`src/rtl/image_sel_pkg.sv`:
```
// Shared constants for the image selector: select width, default timing and counter sizing.
// Latency: n/a (package only).
// Backpressure: n/a (package only).
package image_sel_pkg;

    localparam int SEL_W                = 2;
    localparam int DEBOUNCE_CYCLES_DEF  = 1000000;    // 20 ms at 50 MHz
    localparam int SLIDESHOW_CYCLES_DEF = 150000000;  // 3 s at 50 MHz

    // Width of a counter that runs 0 .. cycles-1.
    function automatic int cnt_width(input int cycles);
        return (cycles <= 2) ? 1 : $clog2(cycles);
    endfunction

    localparam int DB_CNT_W_DEF = cnt_width(DEBOUNCE_CYCLES_DEF);

endpackage

```
`src/rtl/image_select_ctrl_btn_debounce.sv`:
```
// Button front end: 2-flop sync per raw bit, AND of synced bits, debounce, rising-edge press pulse.
// Latency: raw edge -> press_o pulse is 2 + DEBOUNCE_CYCLES + 1 cycles, fixed.
// Backpressure: none; the press pulse is one cycle wide and cannot be stalled.
//
// Ports: clk, rst_n (async active-low); raw_i[N_IN-1:0] raw asynchronous inputs;
//        level_o debounced level; press_o one-cycle pulse on a 0->1 of level_o.
module btn_debounce
    import image_sel_pkg::*;
#(
    parameter int N_IN            = 1,
    parameter int DEBOUNCE_CYCLES = DEBOUNCE_CYCLES_DEF
) (
    input  logic            clk,
    input  logic            rst_n,
    input  logic [N_IN-1:0] raw_i,
    output logic            level_o,
    output logic            press_o
);
    localparam int              CNT_W    = cnt_width(DEBOUNCE_CYCLES);
    localparam logic [CNT_W-1:0] CNT_LAST = CNT_W'(DEBOUNCE_CYCLES - 1);

    logic [N_IN-1:0]  meta_q;
    logic [N_IN-1:0]  sync_q;
    logic             sample;
    logic [CNT_W-1:0] cnt_q, cnt_d;
    logic             stable_q, stable_d;
    logic             stable_prev_q;
    logic             press_q, press_d;

    // Multi-bit buttons count as pressed only when every synchronized bit is high.
    assign sample = &sync_q;

    always_comb begin
        cnt_d    = '0;
        stable_d = stable_q;
        // The counter only runs while the sample disagrees with the accepted level;
        // any return to the accepted level reloads it.
        if (sample != stable_q) begin
            if (cnt_q == CNT_LAST) begin
                stable_d = sample;
            end else begin
                cnt_d = cnt_q + 1'b1;
            end
        end
        // Registered rise detect: adds the one cycle that keeps total latency fixed.
        press_d = stable_q & ~stable_prev_q;
    end

    always_ff @(posedge clk or negedge rst_n) begin
        if (!rst_n) begin
            meta_q        <= '0;
            sync_q        <= '0;
            cnt_q         <= '0;
            stable_q      <= 1'b0;
            stable_prev_q <= 1'b0;
            press_q       <= 1'b0;
        end else begin
            meta_q        <= raw_i;
            sync_q        <= meta_q;
            cnt_q         <= cnt_d;
            stable_q      <= stable_d;
            stable_prev_q <= stable_q;
            press_q       <= press_d;
        end
    end

    assign level_o = stable_q;
    assign press_o = press_q;

endmodule

```
`src/rtl/image_select_ctrl.sv`:
```
// Image selector: debounced left/right buttons step select_image with wrap; optional slideshow.
// Latency: raw button edge -> select_image update is 2 + DEBOUNCE_CYCLES + 2 cycles, fixed.
// Backpressure: none; every accepted press is applied in the following cycle.
//
// Ports: clk, rst_n (async active-low); left_button/right_button raw step buttons;
//        center_button_a/_b raw center pair (pressed when both high);
//        select_image current index; select_change one-cycle pulse on update;
//        center_button debounced center level; slideshow_on auto-advance active.
// Build option: define SLIDESHOW_EN to add center-toggled auto-advance every
//               SLIDESHOW_CYCLES cycles; otherwise slideshow_on is tied 0.
module image_select_ctrl
    import image_sel_pkg::*;
#(
    parameter int DEBOUNCE_CYCLES  = DEBOUNCE_CYCLES_DEF,
    parameter int NUM_IMAGES       = 4,
    parameter int SLIDESHOW_CYCLES = SLIDESHOW_CYCLES_DEF
) (
    input  logic             clk,
    input  logic             rst_n,
    input  logic             left_button,
    input  logic             right_button,
    input  logic             center_button_a,
    input  logic             center_button_b,
    output logic [SEL_W-1:0] select_image,
    output logic             select_change,
    output logic             center_button,
    output logic             slideshow_on
);
    localparam logic [SEL_W-1:0] SEL_LAST = SEL_W'(NUM_IMAGES - 1);

    logic             press_l, press_r, press_c;
    logic             unused_level_l, unused_level_r;
    logic [SEL_W-1:0] sel_q, sel_d;
    logic [SEL_W-1:0] sel_inc, sel_dec;
    logic             chg_q;

    btn_debounce #(.N_IN(1), .DEBOUNCE_CYCLES(DEBOUNCE_CYCLES)) u_left (
        .clk     (clk),
        .rst_n   (rst_n),
        .raw_i   (left_button),
        .level_o (unused_level_l),
        .press_o (press_l)
    );

    btn_debounce #(.N_IN(1), .DEBOUNCE_CYCLES(DEBOUNCE_CYCLES)) u_right (
        .clk     (clk),
        .rst_n   (rst_n),
        .raw_i   (right_button),
        .level_o (unused_level_r),
        .press_o (press_r)
    );

    // Both center contacts are synchronized individually and ANDed inside.
    btn_debounce #(.N_IN(2), .DEBOUNCE_CYCLES(DEBOUNCE_CYCLES)) u_center (
        .clk     (clk),
        .rst_n   (rst_n),
        .raw_i   ({center_button_a, center_button_b}),
        .level_o (center_button),
        .press_o (press_c)
    );

`ifdef SLIDESHOW_EN
    localparam int               PER_W    = cnt_width(SLIDESHOW_CYCLES);
    localparam logic [PER_W-1:0] PER_LAST = PER_W'(SLIDESHOW_CYCLES - 1);

    logic [PER_W-1:0] per_q, per_d;
    logic             slide_q, slide_d;
    logic             auto_step;

    always_comb begin
        per_d     = '0;
        auto_step = 1'b0;
        slide_d   = slide_q ^ press_c;
        // Counter idles at zero while off, so switching on starts a fresh period.
        // Any manual press wins over the auto step and restarts the period.
        if (slide_q && !(press_l || press_r)) begin
            if (per_q == PER_LAST) begin
                auto_step = 1'b1;
            end else begin
                per_d = per_q + 1'b1;
            end
        end
    end

    always_ff @(posedge clk or negedge rst_n) begin
        if (!rst_n) begin
            per_q   <= '0;
            slide_q <= 1'b0;
        end else begin
            per_q   <= per_d;
            slide_q <= slide_d;
        end
    end

    assign slideshow_on = slide_q;
`else
    // Center press only feeds center_button in this build.
    logic unused_press_c;
    assign unused_press_c = press_c;
    assign slideshow_on   = 1'b0;
`endif

    always_comb begin
        sel_inc = (sel_q == SEL_LAST) ? '0 : sel_q + 1'b1;
        sel_dec = (sel_q == '0) ? SEL_LAST : sel_q - 1'b1;
        sel_d   = sel_q;
        // Simultaneous left+right presses cancel.
        if (press_r && !press_l) begin
            sel_d = sel_inc;
        end else if (press_l && !press_r) begin
            sel_d = sel_dec;
        end
`ifdef SLIDESHOW_EN
        else if (auto_step) begin
            sel_d = sel_inc;
        end
`endif
    end

    always_ff @(posedge clk or negedge rst_n) begin
        if (!rst_n) begin
            sel_q <= '0;
            chg_q <= 1'b0;
        end else begin
            sel_q <= sel_d;
            chg_q <= (sel_d != sel_q);
        end
    end

    assign select_image  = sel_q;
    assign select_change = chg_q;

endmodule
```
`config.mk`:
```
export PLATFORM = ihp-sg13g2
export DESIGN_NAME = image_select_ctrl
export DESIGN_NICKNAME = d
export VERILOG_FILES = /design/src/rtl/image_sel_pkg.sv /design/src/rtl/image_select_ctrl_btn_debounce.sv /design/src/rtl/image_select_ctrl.sv
export SDC_FILE = /design/constraint.sdc
export NUM_CORES = 1
export LEC_CHECK = 0
export BUFFER_PORTS_ARGS = -buffer_cell sg13g2_buf_2
export CAP_MARGIN = 20
export CORE_MARGIN = 17
export CORE_UTILIZATION = 54
export CTS_CLUSTER_DIAMETER = 40
export CTS_CLUSTER_SIZE = 5
export DETAILED_ROUTE_END_ITERATION = 8
export PLACE_DENSITY = 0.77
export SYNTH_ARGS = -nofsm -noshare
export SYNTH_HDL_FRONTEND = slang
export SYNTH_SLANG_ARGS = --single-unit
```
`constraint.sdc`:
```
create_clock -name clk -period 1.2 [get_ports clk]
set_clock_uncertainty 0.1 [all_clocks]
set_input_delay 0.24 -clock clk [delete_from_list [all_inputs] [get_ports clk]]
set_output_delay 0.24 -clock clk [all_outputs]
set_load 0.02 [all_outputs]
```
# Word-level counts from Yosys, hierarchy flattened
# Cells that the tools add are included.
# word_totals
reg_bits	78
inputBits	6
elab_cells	54
# classes
add_sub_neg	5
eq_ne	8
mux	10
n_bitwise	4
reduce_logical	9
# op_table
op	count
$mux W20	6
$add A20 B1 Y20 const B	3
$eq A20 B20 Y1 const B	3
$mux W2	4
$reduce_and A2 Y1	4
$ne A1 B1 Y1	3
$add A2 B1 Y2 const B	1
$and A1 B1 Y1	2
$eq A2 B2 Y1 const B	1
$logic_and A1 B1 Y1	2
$logic_not A1 Y1	2
$logic_not A2 Y1	1
$ne A2 B2 Y1	1
$not A1 Y1	2
$sub A2 B1 Y2 const B	1

# Depth between registers and ports, before layout
# Gate-level depths: netlist of the first run.
# logic_depth
ltp_word	5
mapped_depth	6
ltp_nobuf	4

# Modules after synthesis
# A second synthesis of the first run with hierarchy kept.
# unflattened
cells_unflattened	355
hier_area_um2	6773.1
# modules_own_cells
module	n_inst	cells_each	area_each_um2	seq_area_each_um2
btn_debounce at u_left ...	2	115	2142.8	1224.7
btn_debounce at u_center	1	114	2255.3	1322.7
image_select_ctrl	1	11	232.2	147.0

# Worst setup path after synthesis of the first run
# No wires, ideal clock.
# synth_timing
path_type	reg-to-reg
startpoint	reg u_left.cnt_q[0]
endpoint	reg u_left.cnt_q[17]
setup_ns	0.125
arrival_time_ns	0.940
path_slack_ns	0.035
path_stages_with_launch	6
n_path_buf	1
cell_sequence	dfrbpq_1 nand4_1 buf_4 or4_2 or3_1 a21oi_1
# synth_via
elab_chain_cells	3
word_cells_on_any_way	4
classes_between	1 x add/sub; 1 x eq/ne; 2 x mux
# synth_rtl
element	line	text
start, declared	image_select_ctrl_btn_debounce.sv:25	logic [CNT_W-1:0] cnt_q, cnt_d;
start signal, assigned	image_select_ctrl_btn_debounce.sv:60	cnt_q <= cnt_d;
$add A20 B1 Y20 / $eq A20 B20 Y1 (equally long branches)	image_select_ctrl_btn_debounce.sv:42, image_select_ctrl_btn_debounce.sv:39	
$mux W20 *	image_select_ctrl_btn_debounce.sv:39	if (cnt_q == CNT_LAST) begin
$mux W20 *	image_select_ctrl_btn_debounce.sv:38	if (sample != stable_q) begin
named net u_left.cnt_d[17]	image_select_ctrl_btn_debounce.sv:25	
# The timed path passes the listed nets; every way through them passes the cells marked *.
# A chain may end at the register's enable or synchronous reset.

# Worst setup path in the final report of the first run
# layout_timing
startpoint	reg u_left.cnt_q[9]
endpoint	reg u_left.cnt_q[18]
# The elaborated chain is that of the path after synthesis.

==> report_table.html, run 1 <==
<table>
<tr><th>Metric</th><th>Value</th></tr>
<tr><th colspan="2">Status</th></tr>
<tr><td>Status</td><td>finished, violations left</td></tr>
<tr><td>Violated checks</td><td>max-fanout violations, negative setup slack</td></tr>
<tr><th colspan="2">Placement</th></tr>
<tr><td>Setup WS pre-CTS</td><td>-42.0 ps</td></tr>
<tr><td>Port-buffer cells</td><td>9</td></tr>
<tr><td>Half-perimeter wire length after detailed placement</td><td>6690 um</td></tr>
<tr><td>Placer congestion estimate</td><td>0.468</td></tr>
<tr><th colspan="2">Setup path</th></tr>
<tr><td>Minimum setup slack among reg-to-reg paths</td><td>-20 ps</td></tr>
<tr><td>Worst setup path class</td><td>flip-flop to flip-flop</td></tr>
<tr><td>Cell family with most CP delay</td><td>simple AND/OR/NAND/NOR gates</td></tr>
<tr><td>Setup crit end kind</td><td>flip-flop</td></tr>
<tr><td>Reg-to-reg endpoint</td><td>u_left.cnt_q[18]$_DFF_PN0_</td></tr>
<tr><td>Startpoint class of the critical path</td><td>flip-flop</td></tr>
<tr><td>CP max stage cell</td><td>sg13g2_or4_1</td></tr>
<tr><td>Depth of the most critical reg-to-reg path</td><td>5</td></tr>
<tr><td>Arrival time of data at the critical path endpoint</td><td>1330 ps</td></tr>
<tr><td>Highest net fanout along the worst path</td><td>5</td></tr>
<tr><td>Launching element of the worst setup path</td><td>u_left.cnt_q[9]$_DFF_PN0_</td></tr>
<tr><td>CP Depth</td><td>5</td></tr>
<tr><td>Worst setup path endpoint</td><td>u_left.cnt_q[18]$_DFF_PN0_</td></tr>
<tr><td>Required time at the endpoint of the critical path</td><td>1320 ps</td></tr>
<tr><td>Cell Chain, Critical Path</td><td>nand4_1 -&gt; or4_1 -&gt; buf_2 -&gt; o21ai_1 -&gt; a21oi_1</td></tr>
<tr><td>Buf+Inv Stages, Crit Path</td><td>1</td></tr>
<tr><td>Largest incremental delay on the critical path</td><td>280 ps</td></tr>
<tr><td>Beginning of the worst register-to-register path</td><td>u_left.cnt_q[9]$_DFF_PN0_</td></tr>
<tr><th colspan="2">STA</th></tr>
<tr><td>Fmax achieved</td><td>821 MHz</td></tr>
<tr><td>Worst relative slew slack</td><td>90.6%</td></tr>
<tr><td>Final worst path period need</td><td>1220 ps</td></tr>
<tr><td>Final critical-path share of the clock period</td><td>101%</td></tr>
<tr><td>Setup tns final</td><td>-44.8 ps</td></tr>
<tr><td>Final setup fails</td><td>5</td></tr>
<tr><td>Worst Hold Margin</td><td>26.1 ps</td></tr>
<tr><td>Actual slew at the worst max-slew pin</td><td>235 ps</td></tr>
<tr><td>Number of max-slew violations in the final report</td><td>0</td></tr>
<tr><td>Final count of hold timing violations</td><td>0</td></tr>
<tr><td>Number of max-fanout violations in the final report</td><td>1</td></tr>
<tr><td>Final setup slack of the worst path</td><td>-18.0 ps</td></tr>
<tr><td>Setup repair after global routing missed its margin</td><td>yes</td></tr>
<tr><th colspan="2">Detailed routing</th></tr>
<tr><td>Vias</td><td>2,728</td></tr>
<tr><td>Initial DRC count</td><td>120</td></tr>
<tr><td>First drt pass iteration count</td><td>4</td></tr>
<tr><td>Final antenna-violating net count</td><td>0</td></tr>
<tr><td>Detailed-route DRC error count</td><td>0</td></tr>
<tr><td>Final Routed Wirelength</td><td>9760 um</td></tr>
<tr><td>Wire length per cell after detailed routing</td><td>22.3 um</td></tr>
<tr><td>Via count normalized by instance count</td><td>6.24</td></tr>
<tr><th colspan="2">Layout</th></tr>
<tr><td>Layout Area Growth over Synthesis</td><td>18.2%</td></tr>
<tr><td>Leading cell types in the layout, fill and taps excluded</td><td>64 x sg13g2_dfrbpq_1, 55 x sg13g2_nor2_1, 55 x sg13g2_buf_1</td></tr>
<tr><td>Fill cell total of the finished layout</td><td>515</td></tr>
<tr><td>Final Core Density</td><td>67.0%</td></tr>
<tr><td>ANT cells</td><td>0</td></tr>
<tr><td>Proportion of layout cells with a drive suffix above 1</td><td>17.6%</td></tr>
<tr><td>Most common library cell in the layout ignoring fill and taps</td><td>sg13g2_dfrbpq_1</td></tr>
<tr><td>NumNets Final</td><td>443</td></tr>
<tr><th colspan="2">Global routing</th></tr>
<tr><td>Global Route Usage Sum</td><td>6.35%</td></tr>
<tr><td>Number of antenna violations at the first check in global routing</td><td>0</td></tr>
<tr><td>First-pass GRT wire length</td><td>15,600 um</td></tr>
<tr><td>Number of global-route vias before repair</td><td>2,682</td></tr>
<tr><td>Largest net degree at the start of global routing</td><td>17</td></tr>
<tr><td>Overflow after GRT</td><td>0</td></tr>
<tr><th colspan="2">CTS</th></tr>
<tr><td>CTS Root Cell</td><td>sg13g2_buf_4</td></tr>
<tr><td>Clock insertion delay at the later pin of the skew report</td><td>330 ps</td></tr>
<tr><td>H-tree level count</td><td>4</td></tr>
<tr><td>CTS tree</td><td>built</td></tr>
<tr><td>Maximum root-to-sink buffer count</td><td>2</td></tr>
<tr><td>Clock transition at the registers of the reported paths</td><td>30 ps</td></tr>
<tr><td>Clock buffers created by TritonCTS</td><td>17</td></tr>
<tr><td>Clock sink total</td><td>78</td></tr>
<tr><th colspan="2">Synth</th></tr>
<tr><td>Number of instances in the synthesized netlist</td><td>347</td></tr>
<tr><td>Compound-gate portion of the synthesized area</td><td>3.75%</td></tr>
<tr><td>Multiplexer fraction of the synthesized cell area</td><td>1.38%</td></tr>
<tr><td>Simple-gate portion of the synthesized area</td><td>23.0%</td></tr>
<tr><td>Post-Syn Area</td><td>6590 um^2</td></tr>
<tr><td>Post-synthesis sequential area ratio</td><td>58.0%</td></tr>
<tr><td>Largest family of logic cells by synthesized area</td><td>simple AND/OR/NAND/NOR gates</td></tr>
<tr><td>Avg Synthesized Cell Area</td><td>19.0 um^2</td></tr>
<tr><td>Xor/xnor cell area share of the yosys netlist</td><td>11.0%</td></tr>
<tr><td>Yosys warning total</td><td>1</td></tr>
<tr><td>Flip-flop and latch count after synthesis</td><td>78</td></tr>
<tr><td>Nets in the synthesized netlist</td><td>353</td></tr>
<tr><td>Count of unique library cells instantiated by Yosys</td><td>26</td></tr>
<tr><th colspan="2">Pwr</th></tr>
<tr><td>Total power density per cell area</td><td>684 nW/um^2</td></tr>
<tr><td>P_leak</td><td>289 nW</td></tr>
<tr><td>Maximum VDD drop</td><td>6790 uV</td></tr>
<tr><th colspan="2">Floorplan</th></tr>
<tr><td>Core area</td><td>11,600 um^2</td></tr>
<tr><td>Die X-Extent</td><td>144 um</td></tr>
<tr><td>Die outline area</td><td>20,900 um^2</td></tr>
<tr><td>Cell Rows</td><td>28</td></tr>
<tr><td>I/O Pins</td><td>11</td></tr>
<tr><td>Starting density of the core</td><td>56.6%</td></tr>
<tr><td>Number of tap cells added at floorplan</td><td>0</td></tr>
<tr><td>Vertical die dimension</td><td>144 um</td></tr>
<tr><th colspan="2">Flow run</th></tr>
<tr><td>Max-cap viol count</td><td>0</td></tr>
<tr><th colspan="2">Hold path</th></tr>
<tr><td>Classification of the worst-slack hold path</td><td>primary input to async pin</td></tr>
</table>
[per-layer routing]
metal	track usage (%)	wire length, um
Metal2	17.8	5740
Metal3	8.76	3680
Metal5	0	7
Metal4	0	336
[worst min-delay path by stage]
stage | endpoint | depth (start not counted)
2_1_floorplan | u_center.sync_q[0]$_DFF_PN0_ | 0
3_5_place_dp | u_right.sample$_DFF_PN0_ | 0
3_3_place_gp | u_center.sync_q[1]$_DFF_PN0_ | 0
6_report | u_left.cnt_q[4]$_DFF_PN0_ | 1
4_1_cts | u_left.cnt_q[4]$_DFF_PN0_ | 1
5_1_grt | u_left.cnt_q[4]$_DFF_PN0_ | 1
[power breakdown]
| group | switching, W | internal, W | total, W |
|---|---|---|---|
| clock | 0.000640 | 0.00101 | 0.00165 |
| sequential | 0.00000781 | 0.00354 | 0.00355 |
| combinational | 0.0000797 | 0.0000502 | 0.000130 |
[Yosys cell counts]
cell             number  share of area, %
sg13g2_or4_2          1              0.25
sg13g2_nor2_1        55               6.1
sg13g2_and2_1         2              0.28
sg13g2_a21oi_1       11               1.5
sg13g2_or4_1          7               1.5
sg13g2_buf_1          5              0.55
sg13g2_o21ai_1       12               1.7
sg13g2_buf_4          4              0.88
sg13g2_nor4_1        15               2.5
sg13g2_or3_1          9               1.7
sg13g2_nand4_1       15               2.5
sg13g2_mux2_1         5               1.4
sg13g2_nand3b_1       3              0.58
sg13g2_inv_1          9              0.74
sg13g2_nand2_1       22               2.4
sg13g2_a21o_1         3              0.58
sg13g2_nand2b_1      10               1.4
sg13g2_xnor2_1       34               7.5
sg13g2_dfrbpq_1      78                58
sg13g2_xor2_1        16               3.5
sg13g2_nor2b_1        4              0.55
sg13g2_tielo          1              0.11
sg13g2_nor3_1         8               1.1
sg13g2_and4_1         3              0.66
sg13g2_buf_2          4              0.55
sg13g2_nand3_1       11               1.5
[stage by stage]
stage	cell area, um^2	std cells	power [W]
after floorplan	6590	347	0.00363
after global placement	6970	395	0.00370
after detailed placement	6970	395	0.00370
after CTS	7490	420	0.00535
after global routing	7790	437	0.00547
final	7790	437	0.00533
[sequential cells by signal (all words and copies together), names as in the netlist]
signal,flops
u_center.cnt_q,20
u_left.cnt_q,20
u_right.cnt_q,20
select_image,2
u_center.meta_q,2
u_center.sync_q,2
select_change,1
u_center.level_o,1
u_left.level_o,1
u_left.meta_q,1
u_left.press_o,1
u_left.sample,1
u_left.stable_prev_q,1
u_right.level_o,1
u_right.meta_q,1
u_right.press_o,1
u_right.sample,1
u_right.stable_prev_q,1
[final cells by class]
type | instances | area [um^2] | share of cell area, %
sequential | 78 | 3850 | 49.4
timing repair buffer | 84 | 731 | 9.39
tie | 1 | 7.26 | 0.0932
clock buffer | 17 | 392 | 5.03
inverter | 9 | 49.0 | 0.629
clock inverter | 2 | 10.9 | 0.140
multi-input combinational | 246 | 2750 | 35.3
[worst register-to-register path, delay by kind of cell, from the launching register on]
family                 cells  stage delay, ps
and+or+nand+nor            2             480
DFF                        1             250
AOI/OAI and AO/OA          2             160
buffers and inverters      1             110
[timing repair]
item | in CTS | in global routing
pin swaps | 5 | 19
endpoints found under the setup margin | 14 | 32
setup buffers | 2 | 17
resized for setup | 3 | 36
cloned | 0 | 0
hold buffers | 4 | 0
endpoints found under the hold margin | 4 | 0
[logic make-up (layout without fill, tap and decap cells)]
| logic type | Yosys count | after routing |
|---|---|---|
| buffers and inverters | 22 | 112 |
| AND/OR/NAND/NOR | 165 | 165 |
| flip-flops | 78 | 78 |
| AO/OA/AOI/OAI | 26 | 26 |
| multiplexers | 5 | 5 |
| other | 1 | 1 |
| XOR/XNOR | 50 | 50 |
No activity file was read; power rests on OpenSTA's default activity.
==> inputs of run 2 (changes only) <==
--- a/config.mk
+++ b/config.mk
@@ -7,12 +7,15 @@
 export LEC_CHECK = 0
 export BUFFER_PORTS_ARGS = -buffer_cell sg13g2_buf_2
 export CAP_MARGIN = 20
+export CELL_PAD_IN_SITES_DETAIL_PLACEMENT = 2
+export CELL_PAD_IN_SITES_GLOBAL_PLACEMENT = 2
 export CORE_MARGIN = 17
-export CORE_UTILIZATION = 54
+export CORE_UTILIZATION = 39
 export CTS_CLUSTER_DIAMETER = 40
 export CTS_CLUSTER_SIZE = 5
 export DETAILED_ROUTE_END_ITERATION = 8
-export PLACE_DENSITY = 0.77
+export PLACE_DENSITY_LB_ADDON = 0.1
+export SLEW_MARGIN = 20
 export SYNTH_ARGS = -nofsm -noshare
 export SYNTH_HDL_FRONTEND = slang
 export SYNTH_SLANG_ARGS = --single-unit
==> report_table.html, run 2 (same netlist as run 1, synthesis figures left out) <==
<table>
<tr><th>Metric</th><th>Value</th></tr>
<tr><th colspan="2">CTS</th></tr>
<tr><td>Clock insertion delay at the later pin of the skew report</td><td>330 ps (about the same)</td></tr>
<tr><td>CTS Root Cell</td><td>sg13g2_buf_4 (unchanged)</td></tr>
<tr><td>Clock transition at the registers of the reported paths</td><td>30 ps (about the same)</td></tr>
<tr><td>Clock sink total</td><td>78 (unchanged)</td></tr>
<tr><td>Clock buffers created by TritonCTS</td><td>17 (unchanged)</td></tr>
<tr><td>CTS tree</td><td>built (unchanged)</td></tr>
<tr><td>Maximum root-to-sink buffer count</td><td>2 (unchanged)</td></tr>
<tr><td>H-tree level count</td><td>4 (unchanged)</td></tr>
<tr><th colspan="2">Detailed routing</th></tr>
<tr><td>First drt pass iteration count</td><td>4 (unchanged)</td></tr>
<tr><td>Final antenna-violating net count</td><td>0 (unchanged)</td></tr>
<tr><td>Initial DRC count</td><td>83 (was 120)</td></tr>
<tr><td>Via count normalized by instance count</td><td>6.01 (was 6.24)</td></tr>
<tr><td>Wire length per cell after detailed routing</td><td>24.5 um (was 22.3 um)</td></tr>
<tr><td>Detailed-route DRC error count</td><td>0 (unchanged)</td></tr>
<tr><td>Vias</td><td>2,729 (was 2,728)</td></tr>
<tr><td>Final Routed Wirelength</td><td>11,100 um (was 9760 um)</td></tr>
<tr><th colspan="2">Hold path</th></tr>
<tr><td>Classification of the worst-slack hold path</td><td>primary input to async pin (unchanged)</td></tr>
<tr><th colspan="2">Global routing</th></tr>
<tr><td>Overflow after GRT</td><td>0 (unchanged)</td></tr>
<tr><td>Number of antenna violations at the first check in global routing</td><td>0 (unchanged)</td></tr>
<tr><td>Global Route Usage Sum</td><td>5.90% (was 6.35%)</td></tr>
<tr><td>Number of global-route vias before repair</td><td>2,983 (was 2,682)</td></tr>
<tr><td>First-pass GRT wire length</td><td>18,200 um (was 15,600 um)</td></tr>
<tr><td>Largest net degree at the start of global routing</td><td>17 (unchanged)</td></tr>
<tr><th colspan="2">STA</th></tr>
<tr><td>Final setup fails</td><td>1 (was 5)</td></tr>
<tr><td>Number of max-fanout violations in the final report</td><td>1 (unchanged)</td></tr>
<tr><td>Actual slew at the worst max-slew pin</td><td>249 ps (was 235 ps)</td></tr>
<tr><td>Setup repair after global routing missed its margin</td><td>yes (unchanged)</td></tr>
<tr><td>Number of max-slew violations in the final report</td><td>0 (unchanged)</td></tr>
<tr><td>Worst relative slew slack</td><td>90.1% (was 90.6%)</td></tr>
<tr><td>Final setup slack of the worst path</td><td>-12.2 ps (was -18.0 ps)</td></tr>
<tr><td>Final critical-path share of the clock period</td><td>101% (about the same)</td></tr>
<tr><td>Final worst path period need</td><td>1210 ps (was 1220 ps)</td></tr>
<tr><td>Final count of hold timing violations</td><td>0 (unchanged)</td></tr>
<tr><td>Fmax achieved</td><td>825 MHz (was 821 MHz)</td></tr>
<tr><td>Worst Hold Margin</td><td>80.1 ps (was 26.1 ps)</td></tr>
<tr><th colspan="2">Placement</th></tr>
<tr><td>Placer congestion estimate</td><td>0.462 (was 0.468)</td></tr>
<tr><td>Port-buffer cells</td><td>9 (unchanged)</td></tr>
<tr><td>Half-perimeter wire length after detailed placement</td><td>8260 um (was 6690 um)</td></tr>
<tr><td>Cell Area, Placed</td><td>7160 um^2 (was 6970 um^2)</td></tr>
<tr><th colspan="2">Pwr</th></tr>
<tr><td>Flop pwr share</td><td>66.1% (was 66.6%)</td></tr>
<tr><td>Net switching power</td><td>0.000763 W (was 0.000728 W)</td></tr>
<tr><td>Combinational share of power</td><td>2.6% (was 2.4%)</td></tr>
<tr><td>Total power density per cell area</td><td>678 nW/um^2 (was 684 nW/um^2)</td></tr>
<tr><td>Clock network fraction of total power</td><td>31.3% (was 30.9%)</td></tr>
<tr><td>Switching share of power</td><td>14.2% (was 13.7%)</td></tr>
<tr><td>P_leak</td><td>543 nW (was 289 nW)</td></tr>
<tr><td>Maximum VDD drop</td><td>22,100 uV (was 6790 uV)</td></tr>
<tr><td>Internal portion of total power</td><td>0.00460 W (about the same)</td></tr>
<tr><th colspan="2">Setup path</th></tr>
<tr><td>Depth of the most critical reg-to-reg path</td><td>5 (unchanged)</td></tr>
<tr><td>Largest incremental delay on the critical path</td><td>270 ps (was 280 ps)</td></tr>
<tr><td>Reg-to-reg endpoint</td><td>u_center.cnt_q[19]$_DFF_PN0_ (was u_left.cnt_q[18]$_DFF_PN0_)</td></tr>
<tr><td>Cell Chain, Critical Path</td><td>nand4_1 -&gt; buf_4 -&gt; or4_1 -&gt; or3_1 -&gt; a21oi_2 (was nand4_1 -&gt; or4_1 -&gt; buf_2 -&gt; o21ai_1 -&gt; a21oi_1)</td></tr>
<tr><td>Minimum setup slack among reg-to-reg paths</td><td>-10 ps (was -20 ps)</td></tr>
<tr><td>Arrival time of data at the critical path endpoint</td><td>1320 ps (was 1330 ps)</td></tr>
<tr><td>Beginning of the worst register-to-register path</td><td>u_center.cnt_q[4]$_DFF_PN0_ (was u_left.cnt_q[9]$_DFF_PN0_)</td></tr>
<tr><td>CP max stage cell</td><td>sg13g2_or4_1 (unchanged)</td></tr>
<tr><td>Highest net fanout along the worst path</td><td>7 (was 5)</td></tr>
<tr><td>Buf+Inv Stages, Crit Path</td><td>1 (unchanged)</td></tr>
<tr><td>Startpoint class of the critical path</td><td>flip-flop (unchanged)</td></tr>
<tr><td>Worst setup path class</td><td>flip-flop to flip-flop (unchanged)</td></tr>
<tr><td>Setup crit end kind</td><td>flip-flop (unchanged)</td></tr>
<tr><td>Required time at the endpoint of the critical path</td><td>1310 ps (was 1320 ps)</td></tr>
<tr><td>Cell family with most CP delay</td><td>simple AND/OR/NAND/NOR gates (unchanged)</td></tr>
<tr><th colspan="2">Floorplan</th></tr>
<tr><td>Die outline area</td><td>26,900 um^2 (was 20,900 um^2)</td></tr>
<tr><td>Core area</td><td>16,200 um^2 (was 11,600 um^2)</td></tr>
<tr><td>Starting density of the core</td><td>40.8% (was 56.6%)</td></tr>
<tr><td>Cell Rows</td><td>33 (was 28)</td></tr>
<tr><td>Number of tap cells added at floorplan</td><td>0 (unchanged)</td></tr>
<tr><td>I/O Pins</td><td>11 (unchanged)</td></tr>
<tr><td>Vertical die dimension</td><td>164 um (was 144 um)</td></tr>
<tr><td>Die X-Extent</td><td>164 um (was 144 um)</td></tr>
<tr><th colspan="2">Status</th></tr>
<tr><td>Violated checks</td><td>max-fanout violations, negative setup slack (unchanged)</td></tr>
<tr><td>Status</td><td>finished, violations left (unchanged)</td></tr>
<tr><th colspan="2">Layout</th></tr>
<tr><td>ANT cells</td><td>0 (unchanged)</td></tr>
<tr><td>Leading cell types in the layout, fill and taps excluded</td><td>72 x sg13g2_buf_1, 65 x sg13g2_dfrbpq_1, 55 x sg13g2_nor2_1 (was 64 x sg13g2_dfrbpq_1, 55 x sg13g2_nor2_1, 55 x sg13g2_buf_1)</td></tr>
<tr><td>Layout Area Growth over Synthesis</td><td>20.2% (was 18.2%)</td></tr>
<tr><td>Regs by FF count</td><td>u_center.cnt_q: 20 flops, u_left.cnt_q: 20 flops, u_right.cnt_q: 20 flops (unchanged)</td></tr>
<tr><td>Finished layout cell area</td><td>7920 um^2 (was 7790 um^2)</td></tr>
<tr><td>Most common library cell in the layout ignoring fill and taps</td><td>sg13g2_buf_1 (was sg13g2_dfrbpq_1)</td></tr>
<tr><td>NumNets Final</td><td>460 (was 443)</td></tr>
<tr><td>Proportion of layout cells with a drive suffix above 1</td><td>16.5% (was 17.6%)</td></tr>
<tr><th colspan="2">Flow run</th></tr>
<tr><td>Max-cap viol count</td><td>0 (unchanged)</td></tr>
</table>
[run 2: layer usage]
metal,vias up,global-route usage [%],wire length (um),share of wire [%]
Metal5,-,0,0,0
Metal1,1478,-,-,-
Metal2,1232,14.7,6170,55
Metal3,19,9.43,4830,43
Metal4,0,0,133,1.2
[run 2: power by group through the flow]
stage,Sequential (W),Combinational [W],Clock (W)
6_report,0.00355,0.000138,0.00168
5_1_grt,0.00355,0.000154,0.00184
4_1_cts,0.00355,0.000140,0.00174
3_5_place_dp,0.00358,0.000130,0
3_3_place_gp,0.00358,0.000127,0
2_1_floorplan,0.00359,0.0000369,0
[run 2: worst max-delay path by stage]
stage                                     start                      endpoint  cells after the start  slack [ps]
floorplan             u_left.cnt_q[0]$_DFF_PN0_    u_left.cnt_q[17]$_DFF_PN0_                      5          30
global placement    u_center.cnt_q[2]$_DFF_PN0_   u_center.cnt_q[9]$_DFF_PN0_                      5          -3
detailed placement    u_left.cnt_q[7]$_DFF_PN0_    u_left.cnt_q[19]$_DFF_PN0_                      4         -30
CTS                  u_right.cnt_q[3]$_DFF_PN0_   u_right.cnt_q[19]$_DFF_PN0_                      5           7
global route        u_center.cnt_q[5]$_DFF_PN0_  u_center.cnt_q[19]$_DFF_PN0_                      5         -60
finish              u_center.cnt_q[4]$_DFF_PN0_  u_center.cnt_q[19]$_DFF_PN0_                      5         -10
[run 2: final cells by class]
type | count | area (um^2)
Timing Repair Buffer | 101 | 871
Fill cell | 1003 | 8250
Sequential cell | 78 | 3840
Inverter | 9 | 49.0
Clock inverter | 2 | 10.9
Tie cell | 1 | 7.26
Multi-Input combinational cell | 246 | 2740
Clock buffer | 17 | 392
[run 2: what timing repair did]
| item | in CTS | in global routing |
|---|---|---|
| gates cloned | 0 | 0 |
| gates resized for setup | 3 | 30 |
| hold buffers | 4 | 0 |
| setup buffers | 1 | 11 |
| endpoints found under the hold margin | 4 | 0 |
| pin swaps | 2 | 18 |
| endpoints found under the setup margin | 20 | 34 |
[run 2: worst reg2reg max path, delay by kind of cell, from the launching register on]
| family | cells | stage delay, ps |
|---|---|---|
| AND/OR/NAND/NOR | 3 | 600 |
| buffers and inverters | 1 | 130 |
| flip-flops | 1 | 190 |
| AO/OA/AOI/OAI | 1 | 70 |
[run 2: per-stage QoR]
| stage | cells | setup slack (ps) | setup TNS (ps) | total power (W) | util, % |
|---|---|---|---|---|---|
| final | 454 | -12.2 | -12.2 | 0.00537 | 49.0 |
| after global routing | 454 | -55.3 | -199 | 0.00555 | 49.0 |
| after floorplan | 347 | 35.0 | 0 | 0.00363 | - |
| after detailed placement | 419 | -31.4 | -236 | 0.00371 | 44.3 |
| after CTS | 443 | 6.59 | 0 | 0.00542 | 47.3 |
| after global placement | 419 | -2.60 | -2.60 | 0.00371 | 44.3 |
